`config.mk`:
```
export PLATFORM = ihp-sg13g2
export DESIGN_NAME = hex_pattern_decoder
export DESIGN_NICKNAME = d
export VERILOG_FILES = /design/src/rtl/hex_pattern_decoder.sv
export SDC_FILE = /design/constraint.sdc
export NUM_CORES = 1
export LEC_CHECK = 0
export ABC_AREA = 1
export BUFFER_PORTS_ARGS = -buffer_cell sg13g2_buf_2
export CORE_UTILIZATION = 31
export DETAILED_ROUTE_END_ITERATION = 10
export HOLD_SLACK_MARGIN = 0.15
export SYNTH_ARGS = -nofsm -noshare
export SYNTH_HDL_FRONTEND = slang
export SYNTH_SLANG_ARGS = --single-unit
```
`constraint.sdc`:
```
create_clock -name CLOCK_50 -period 1.8 [get_ports CLOCK_50]
set_clock_uncertainty 0.05 [all_clocks]
set_input_delay 0.36 -clock CLOCK_50 [delete_from_list [all_inputs] [get_ports CLOCK_50]]
set_output_delay 0.36 -clock CLOCK_50 [all_outputs]
set_load 0.01 [all_outputs]
```
`src/rtl/hex_pattern_decoder.sv`:
```
// rtl/hex_pattern_decoder.sv - snapshots six 7-segment patterns and streams decoded digits
module hex_pattern_decoder #(
    parameter bit SKIP_BLANK = 1'b0
) (
    input  logic       CLOCK_50,
    input  logic       RESET_N,
    input  logic       START,
    input  logic [7:0] HEX0,
    input  logic [7:0] HEX1,
    input  logic [7:0] HEX2,
    input  logic [7:0] HEX3,
    input  logic [7:0] HEX4,
    input  logic [7:0] HEX5,
    output logic       BUSY,
    output logic       OUT_VALID,
    input  logic       OUT_READY,
    output logic [2:0] OUT_INDEX,
    output logic [3:0] OUT_DIGIT,
    output logic       OUT_DP,
    output logic       OUT_BLANK,
    output logic       OUT_ERR,
    output logic       DONE,
    output logic [2:0] ERR_COUNT
);

    typedef enum logic [1:0] {
        S_IDLE,
        S_DECODE,
        S_FIN
    } state_t;

    state_t     state_q, state_d;
    logic [7:0] hex_live [6];
    logic [7:0] cap_q [6];
    logic [7:0] cap_d [6];
    logic [2:0] idx_q, idx_d;
    logic       valid_q, valid_d;
    logic [3:0] digit_q, digit_d;
    logic       dp_q, dp_d;
    logic       blank_q, blank_d;
    logic       err_q, err_d;
    logic [2:0] errcnt_q, errcnt_d;

    logic       capture;
    logic       load;
    logic       finish;
    logic [7:0] sel_pat;
    logic [6:0] seg;
    logic [3:0] dec_digit;
    logic       dec_blank;
    logic       dec_err;

    assign hex_live[0] = HEX0;
    assign hex_live[1] = HEX1;
    assign hex_live[2] = HEX2;
    assign hex_live[3] = HEX3;
    assign hex_live[4] = HEX4;
    assign hex_live[5] = HEX5;

    always_comb begin
        state_d = state_q;
        idx_d   = idx_q;
        capture = 1'b0;
        load    = 1'b0;
        finish  = 1'b0;
        case (state_q)
            S_IDLE: begin
                if (START) begin
                    capture = 1'b1;
                    load    = 1'b1;
                    idx_d   = 3'd0;
                    state_d = S_DECODE;
                end
            end
            S_DECODE: begin
                // a skipped blank (valid low) advances unconditionally
                if (!valid_q || OUT_READY) begin
                    if (idx_q == 3'd5) begin
                        finish  = 1'b1;
                        state_d = S_FIN;
                    end else begin
                        idx_d = idx_q + 3'd1;
                        load  = 1'b1;
                    end
                end
            end
            S_FIN:   state_d = S_IDLE;
            default: state_d = S_IDLE;
        endcase
    end

    // The decoder looks at next-cycle data so the beat can be registered with no extra latency.
    always_comb begin
        for (int i = 0; i < 6; i++) begin
            cap_d[i] = capture ? hex_live[i] : cap_q[i];
        end
        case (idx_d)
            3'd1:    sel_pat = cap_d[1];
            3'd2:    sel_pat = cap_d[2];
            3'd3:    sel_pat = cap_d[3];
            3'd4:    sel_pat = cap_d[4];
            3'd5:    sel_pat = cap_d[5];
            default: sel_pat = cap_d[0];
        endcase
    end

    // segment a in the MSB so the literals below read in a..g order
    assign seg = {sel_pat[0], sel_pat[1], sel_pat[2], sel_pat[3],
                  sel_pat[4], sel_pat[5], sel_pat[6]};

    always_comb begin
        dec_digit = 4'h0;
        dec_blank = 1'b0;
        dec_err   = 1'b0;
        case (seg)
            7'b0000001: dec_digit = 4'h0;
            7'b1001111: dec_digit = 4'h1;
            7'b0010010: dec_digit = 4'h2;
            7'b0000110: dec_digit = 4'h3;
            7'b1001100: dec_digit = 4'h4;
            7'b0100100: dec_digit = 4'h5;
            7'b0100000: dec_digit = 4'h6;
            7'b0001111: dec_digit = 4'h7;
            7'b0000000: dec_digit = 4'h8;
            7'b0000100: dec_digit = 4'h9;
            7'b0001000: dec_digit = 4'hA;
            7'b1100000: dec_digit = 4'hB;
            7'b0110001: dec_digit = 4'hC;
            7'b1000010: dec_digit = 4'hD;
            7'b0110000: dec_digit = 4'hE;
            7'b0111000: dec_digit = 4'hF;
            7'b1111111: dec_blank = 1'b1;
            default:    dec_err   = 1'b1;
        endcase
    end

    always_comb begin
        valid_d  = valid_q;
        digit_d  = digit_q;
        dp_d     = dp_q;
        blank_d  = blank_q;
        err_d    = err_q;
        errcnt_d = errcnt_q;
        if (load) begin
            valid_d  = !(SKIP_BLANK && dec_blank);
            digit_d  = dec_digit;
            dp_d     = ~sel_pat[7];
            blank_d  = dec_blank;
            err_d    = dec_err;
            errcnt_d = (capture ? 3'd0 : errcnt_q) + {2'b00, dec_err};
        end else if (finish) begin
            valid_d = 1'b0;
        end
    end

    always_ff @(posedge CLOCK_50 or negedge RESET_N) begin
        if (!RESET_N) begin
            state_q  <= S_IDLE;
            idx_q    <= 3'd0;
            valid_q  <= 1'b0;
            digit_q  <= 4'h0;
            dp_q     <= 1'b0;
            blank_q  <= 1'b0;
            err_q    <= 1'b0;
            errcnt_q <= 3'd0;
            for (int i = 0; i < 6; i++) begin
                cap_q[i] <= 8'h00;
            end
        end else begin
            state_q  <= state_d;
            idx_q    <= idx_d;
            valid_q  <= valid_d;
            digit_q  <= digit_d;
            dp_q     <= dp_d;
            blank_q  <= blank_d;
            err_q    <= err_d;
            errcnt_q <= errcnt_d;
            for (int i = 0; i < 6; i++) begin
                cap_q[i] <= cap_d[i];
            end
        end
    end

    assign BUSY      = (state_q != S_IDLE);
    assign DONE      = (state_q == S_FIN);
    assign OUT_VALID = valid_q;
    assign OUT_INDEX = idx_q;
    assign OUT_DIGIT = digit_q;
    assign OUT_DP    = dp_q;
    assign OUT_BLANK = blank_q;
    assign OUT_ERR   = err_q;
    assign ERR_COUNT = errcnt_q;

endmodule

```
==> results of run 1 <==
==> critical path: stages, from the launching register on <==
cell      delay [ps]
dfrbpq_2         190
inv_2             30
nor2_2            80
nand2_2           90
buf_1             90
nor2_2            60
nor2_2            40
nor2_2           110
nor2_2            90
buf_2            100
nand3_1           50
buf_1             70
nand3_1          120
nor2_2           140
nor2_2            80
nand2_1           50
nor2_2            40
nor2_2            60
nand3_1          100
nor2b_2           80
nand3_1          120
nand2_1           60
nand2_1           50
==> final cells by class <==
type,count,area [um^2],area share
inverter,36,221,0.0233
timing repair buffer,242,2090,0.220
multi-input combinational,306,3300,0.347
sequential,64,3140,0.330
clock buffer,17,749,0.0789
==> repair_timing <==
| item | CTS | global route |
|---|---|---|
| endpoints found under the setup margin | 9 | 11 |
| resized for setup | 21 | 50 |
| setup buffers | 40 | 25 |
| pin swaps | 16 | 41 |
==> per-stage QoR <==
| step | cell area, um^2 | util |
|---|---|---|
| finish | 9500 | 0.456 |
| global route | 9500 | 0.456 |
| CTS | 9210 | 0.442 |
| detailed placement | 8080 | 0.388 |
| global placement | 8080 | 0.388 |
| floorplan | 6570 | - |
==> sequential cells by signal, summed over array words and instances, names as in the netlist <==
signal	flops
cap_q	48
OUT_DIGIT	4
ERR_COUNT	3
OUT_INDEX	3
state_q	2
OUT_BLANK	1
OUT_DP	1
OUT_ERR	1
OUT_VALID	1
==> synth_stat cells, drive strengths merged <==
cell type  count  area, um^2
buf           10         116
nand3         50         454
nor2b         10        98.0
a22oi          3        32.5
nand2b        10        90.7
a21oi         10        96.2
mux2          42         764
xor2           1        14.5
nor2          64         566
dfrbpq        64        3140
o21ai         12         109
nand2         88         693
nand4          3        32.7
and3           1        12.7
inv           36         205
nor3          12         123
==> routing by layer <==
layer | GRT usage | vias up
Metal5 | 0 | -
Metal4 | 0.00151 | 2
Metal3 | 0.0986 | 103
Metal2 | 0.182 | 1665
Metal1 | - | 1911
==> worst paths after layout <==
path                                end  cells after the start    startpoint  slack, ps
setup / recovery           ERR_COUNT[2]                     22    state_q[0]       -280
hold / removal                cap_q[24]                      2       HEX2[0]        230
setup reg to reg           ERR_COUNT[2]                     22    state_q[0]       -280
hold reg to reg            OUT_DIGIT[2]                      2  OUT_DIGIT[2]        240
max in group asynchronous     cap_q[10]                      3       RESET_N        980
min in group asynchronous     cap_q[21]                      1       RESET_N        270
==> cell families (layout without fill, tap and decap cells) <==
group                     after synthesis  after routing  share of synthesized area
DFF                                    64             64                      0.479
AOI/OAI and AO/OA                      25             25                     0.0363
muxes                                  42             42                      0.117
and+or+nand+nor                       238            238                      0.316
xor gates and xnor gates                1              1                    0.00222
buffers and inverters                  46            295                     0.0491
==> results.toml, run 1 <==
[global_routing]
grt_use_total = 0.0681
antenna_found_initial = 0
grt_overflow = 0
grt_pass1_vias = 3736
grt_pass1_wl_mm = 24.9
grt_max_degree = 17

[cts]
cts_made_buffers = 17
clk-insertion-delay-late_ps = 300
clkTransAtPathRegs_ps = 30
clock-sinks = 64
clockBufferDepth = 2
clock-root-buffer = "buf_8"
cts_tree = "built"
holdBufCountCts = 0
h-tree-depth = 4

[synthesis]
synth_area_um2 = 6540
synth-seq-area-share = 0.479
yosys.cell_types.count = 27
synth.avg_cell_area_um2 = 15.7
yosys_warnings = 1
synthesis.nets = 468
synth_seq_cells = 64
synth_cells = 416

[timing]
drv_fanout = 1
fmax_ghz = 0.480
worst_hold_slack_ps = 226
hold_viol = 0
finalCriticalPeriod_ps = 2080
worst_slew_pin_slew_ps = 235
drv_slew = 0
finalCritPeriodShare = 1.16
fin_ws_ps = -282
tns_ps = -2340
slew_headroom = 0.906
rsz0062_at_grt = "yes"
finalSetupViolations = 10

[floorplan]
placementRows = 38
io_pins = 68
die_area_um2 = 32500
core_um2 = 20800
initial_core_util = 0.314
nWellTaps = 0
die_x_um = 180
die_y_um = 180

[critical_path]
endpoint_kind = "register"
critPathArrivalTime_ps = 2210
startpoint_type = "register"
worstSetupPathType = "reg -> reg"
required_ps = 1930
cp_max_fo = 5

[layout]
diodes = 0
final_common_cell = "buf_1"
drive_gt1_frac = 0.350
fin_cells = 665
final_cell_mix = "135 x buf_1, 93 x buf_2, 63 x dfrbpq_1"
fill_cells = 1258
area_growth_pct = 45.2
final_nets = 719

[detailed_routing]
highest_layer = "Metal5"
drc = 0
wl_metal2_mm = 8.97
drt_first_iter_violations = 200
wl_metal4_um = 626
post_drt_wl_per_cell_um = 24.2
antenna_left = 0
vias = 3681
routed_wl_mm = 16.1
route.metal3.wl_mm = 6.46
drtPass1Iterations = 4
vias_per_cell = 5.54

[place]
place.gp.congestion = 0.492
portBuffers = 67
place_ws_ps = -429
placed_cells = 595
hpwl_mm = 11.9

[run_status]
status = "finished, violations left"
violations = "max-fanout violations, negative setup slack"

[min_path]
hold_path_class = "in -> reg"

[job]
drv_cap = 0
Power of run 1 is left out: the tool's default activity adds up to more than one toggle a clock period on the data nets, which glitch-free logic cannot reach.
==> inputs of run 2 (changes only) <==
- clock period: 1.8 -> 2.52 ns (I/O delays scaled with it)
==> results.toml, run 2 (synthesis gave the netlist of run 1 again) <==
[run_status]
status = "finished, violations left"
violations = "max-fanout violations"

[detailed_routing]
vias_per_cell = 5.97
wl_metal2_mm = 7.45
route.metal3.wl_mm = 6.24
drt_first_iter_violations = 147
drc = 0
routed_wl_mm = 14.1
wl_metal4_um = 378
antenna_left = 0
vias = 3145
drtPass1Iterations = 4
post_drt_wl_per_cell_um = 26.7

[cts]
clock-sinks = 64
clockBufferDepth = 2
clk-insertion-delay-late_ps = 300
cts.repair.resized = 0
cts_made_buffers = 17
cts_tree = "built"
clock-root-buffer = "buf_8"
h-tree-depth = 4
clkTransAtPathRegs_ps = 30
postCtsSetupRepairBufs = 0
holdBufCountCts = 0

[min_path]
hold_path_class = "reg -> reg"

[place]
portBuffers = 67
hpwl_mm = 11.4
place.gp.congestion = 0.495
dpl_cell_area_um2 = 7350
place_ws_ps = 101

[layout]
final_area_um2 = 8100
diodes = 0
fill_cells = 1300
final_common_cell = "nand2_1"
largest-register = "cap_q"
area_growth_pct = 23.8
largest_reg_flops = 48
final_nets = 581
final_cell_mix = "73 x nand2_1, 70 x buf_2, 64 x dfrbpq_1"
drive_gt1_frac = 0.269

[timing]
finalSetupViolations = 0
drv_fanout = 1
fmax_ghz = 0.461
hold_viol = 0
tns_ps = 0
finalCriticalPeriod_ps = 2170
fin_ws_ps = 351
slew_headroom = 0.911
rsz0062_at_grt = "no"
worst_slew_pin_slew_ps = 222
drv_slew = 0
finalCritPeriodShare = 0.861

[critical_path]
startpoint_type = "register"
cp_common_cell = "nor2_2"
endpoint_kind = "register"
path_cells = "inv_2 > nor2_2 > nand2_2 > nor2_2 > nor2_1 > nor2_2 > nor2_2 > buf_8 > buf_8 > nor2_2 > nand2_1 > nand2_1 > nor2_1 > nand2_1 > nor2_2 > nand2_1 > nand2_1 > nor2_1 > nand2_1 > nor2_2 > nand2_2 > xor2_1"
cpPeakStageDelay_ps = 220
required_ps = 2640
critPathArrivalTime_ps = 2290
slowest_stage = "dfrbpq_1"
cp_max_fo = 8
worstSetupPathType = "reg -> reg"

[floorplan]
initial_core_util = 0.314
die_y_um = 180
nWellTaps = 0
die_area_um2 = 32500
placementRows = 38
die_x_um = 180
io_pins = 68
core_um2 = 20800

[global_routing]
grt_use_total = 0.0602
grt_pass1_wl_mm = 22.0
grt_overflow = 0
grt_max_degree = 17
grt_pass1_vias = 3330
antenna_found_initial = 0

[job]
drv_cap = 0
-- run 2: changes by cell type in the layout (fill, tap and decap cells not counted), moves of 6 or more --
cell,before,now
buf_1,135,31
nand2_1,47,73
nand2_2,41,15
buf_2,93,70
nor2_1,17,36
nor2_2,47,28
buf_4,7,1
-- run 2: metrics by stage --
stage	std cells	hold WS, ps	util
6_report	527	243	0.389
3_3_place_gp	510	240	0.353
3_5_place_dp	510	244	0.353
2_1_floorplan	416	241	-
5_1_grt	527	272	0.389
4_1_cts	527	253	0.389
-- run 2: final timing paths --
path / from / endpoint / slack [ps] / cells after the start
max: state_q[0] / ERR_COUNT[0] / 350 / 22
min: OUT_DIGIT[1] / OUT_DIGIT[1] / 240 / 2
min reg2reg: OUT_DIGIT[1] / OUT_DIGIT[1] / 240 / 2
max reg2reg: state_q[0] / ERR_COUNT[0] / 350 / 22
max in group asynchronous: RESET_N / cap_q[13] / 1460 / 3
min in group asynchronous: RESET_N / cap_q[12] / 440 / 1
-- run 2: critical path, delay by kind of cell, from the launching register on --
kind          cells  cell delay (ps)
flops             1              220
simple gates     18             1440
xor+xnor          1              100
buf+inv           3              230
-- run 2: layout make-up --
| cell class | count | area, um^2 | share of cell area |
|---|---|---|---|
| clock buffers | 17 | 749 | 0.0925 |
| inverters | 36 | 205 | 0.0253 |
| multi-input cells | 306 | 3090 | 0.381 |
| flip-flops and latches | 64 | 3140 | 0.387 |
| repair buffers | 104 | 922 | 0.114 |
-- run 2: per-layer routing --
metal | global-route usage | vias up | part of all wire
Metal1 | - | 1649 | -
Metal2 | 0.151 | 1424 | 0.53
Metal3 | 0.0954 | 72 | 0.44
Metal4 | 0 | 0 | 0.027
Metal5 | 0 | - | 0
Power of run 2 is left out for the same reason.
==> inputs of run 3 (changes only) <==
==> constraint.sdc (replaced) <==
create_clock -name CLOCK_50 -period 2.52 [get_ports CLOCK_50]
set_clock_uncertainty 0.05 [all_clocks]
set_input_delay 0.252 -clock CLOCK_50 [delete_from_list [all_inputs] [get_ports CLOCK_50]]
set_output_delay 0.252 -clock CLOCK_50 [all_outputs]
set_load 0.01 [all_outputs]
==> results.toml, run 3 (synthesis gave the netlist of run 1 again) <==
[run_status]
status = "finished, violations left"
violations = "max-fanout violations"

[detailed_routing]
routed_wl_mm = 14.7
antenna_left = 0
vias = 3313
drt_first_iter_violations = 158
wl_metal4_um = 416
drc = 0
wl_metal2_mm = 7.78
drtPass1Iterations = 4
post_drt_wl_per_cell_um = 25.6
route.metal3.wl_mm = 6.47
vias_per_cell = 5.78

[critical_path]
critPathArrivalTime_ps = 2400
cp_common_cell = "nand2_1"
crit_path_end = "ERR_COUNT[2]"
startpoint = "state_q[0]"
startpoint_type = "register"
ff2ff_setup_slack_ps = 240
required_ps = 2640
endpoint_kind = "register"
slowest_stage = "dfrbpq_1"
r2r_end = "ERR_COUNT[2]"
rr_startpoint = "state_q[0]"
cp_max_fo = 6
cpPeakStageDelay_ps = 210
worst-r2r-cell-count = 19
path_cells = "nor2_2 > nand2_1 > buf_1 > buf_1 > mux2_1 > nand3_1 > nand2_1 > nor2b_1 > nand2_2 > nand2_1 > nor2_2 > inv_1 > nor2_1 > nor2_1 > nand2_1 > nor2_2 > nand3_1 > nand2_1 > nand2_1"
worstSetupPathType = "reg -> reg"

[layout]
drive_gt1_frac = 0.248
fin_cells = 573
final_nets = 627
diodes = 0
final_cell_mix = "73 x nand2_1, 73 x buf_2, 64 x dfrbpq_1"
area_growth_pct = 35.1
largest-register = "cap_q"
largest_reg_flops = 48
final_area_um2 = 8840

[floorplan]
io_pins = 68
placementRows = 38
die_area_um2 = 32500
die_x_um = 180
nWellTaps = 0
die_y_um = 180
initial_core_util = 0.314
core_um2 = 20800

[timing]
fmax_ghz = 0.439
slew_headroom = 0.909
worst_hold_slack_ps = 188
finalCriticalPeriod_ps = 2280
tns_ps = 0
hold_viol = 0
finalCritPeriodShare = 0.904
drv_fanout = 1
worst_slew_pin_slew_ps = 229
rsz0062_at_grt = "no"
finalSetupViolations = 0
drv_slew = 0

[global_routing]
grt_use_total = 0.0631
grt_pass1_vias = 3478
antenna_found_initial = 0
grt_pass1_wl_mm = 23.3
grt_overflow = 0
grt_max_degree = 17

[job]
drv_cap = 0

[place]
hpwl_mm = 11.5
portBuffers = 67
dpl_cell_area_um2 = 7250
place.gp.congestion = 0.498
placed_cells = 502

[cts]
clock-sinks = 64
clockBufferDepth = 2
clock-root-buffer = "buf_8"
clk-insertion-delay-late_ps = 310
clkTransAtPathRegs_ps = 30
cts_tree = "built"
cts_made_buffers = 17
h-tree-depth = 4

[min_path]
hold_path_class = "in -> reg"
[run 3: cell types whose count changed in the layout (fill, tap and decap cells not counted), sizes merged]
cell | before | now
buf | 121 | 118
dlygate4sd3 | 0 | 49
[run 3: layer usage]
layer   vias up  part of all wire  track usage
Metal1     1740                 -            -
Metal2     1487              0.53        0.161
Metal3       84              0.44       0.0984
Metal4        2             0.028     0.000549
Metal5        -           0.00027            0
[run 3: worst min path at each step]
stage	from	endpoint	slack, ps	cells after the start
after global routing	OUT_READY	state_q[0]	180	4
after floorplan	OUT_DIGIT[1]	OUT_DIGIT[1]	240	2
after global placement	OUT_DIGIT[1]	OUT_DIGIT[1]	240	2
after detailed placement	OUT_DP	OUT_DP	250	2
final	OUT_READY	state_q[0]	190	4
after CTS	HEX0[1]	cap_q[41]	150	3
[run 3: through the flow]
stage / worst slack, ps / util
2_1_floorplan: 694 / -
3_5_place_dp: 222 / 0.348
4_1_cts: 239 / 0.420
6_report: 241 / 0.425
3_3_place_gp: 307 / 0.348
5_1_grt: 29.9 / 0.425
[run 3: cell type report]
type | count | area [um^2]
fillers | 1283 | 12000
flip-flops and latches | 64 | 3140
multi-input cells | 306 | 3090
repair buffers | 150 | 1670
clock buffers | 17 | 749
inverters | 36 | 205
[run 3: timing repair]
item	CTS	global route
hold buffers	46	3
setup endpoints to repair	0	1
setup buffers	0	5
gates resized for setup	0	1
hold endpoints to repair	47	3
[run 3: critical path: cells and delay by family, from the launching register on]
family	cells	cell delay, ps
buf+inv	3	410
flops	1	210
mux	1	170
simple gates	15	1310
Power of run 3 is left out for the same reason.
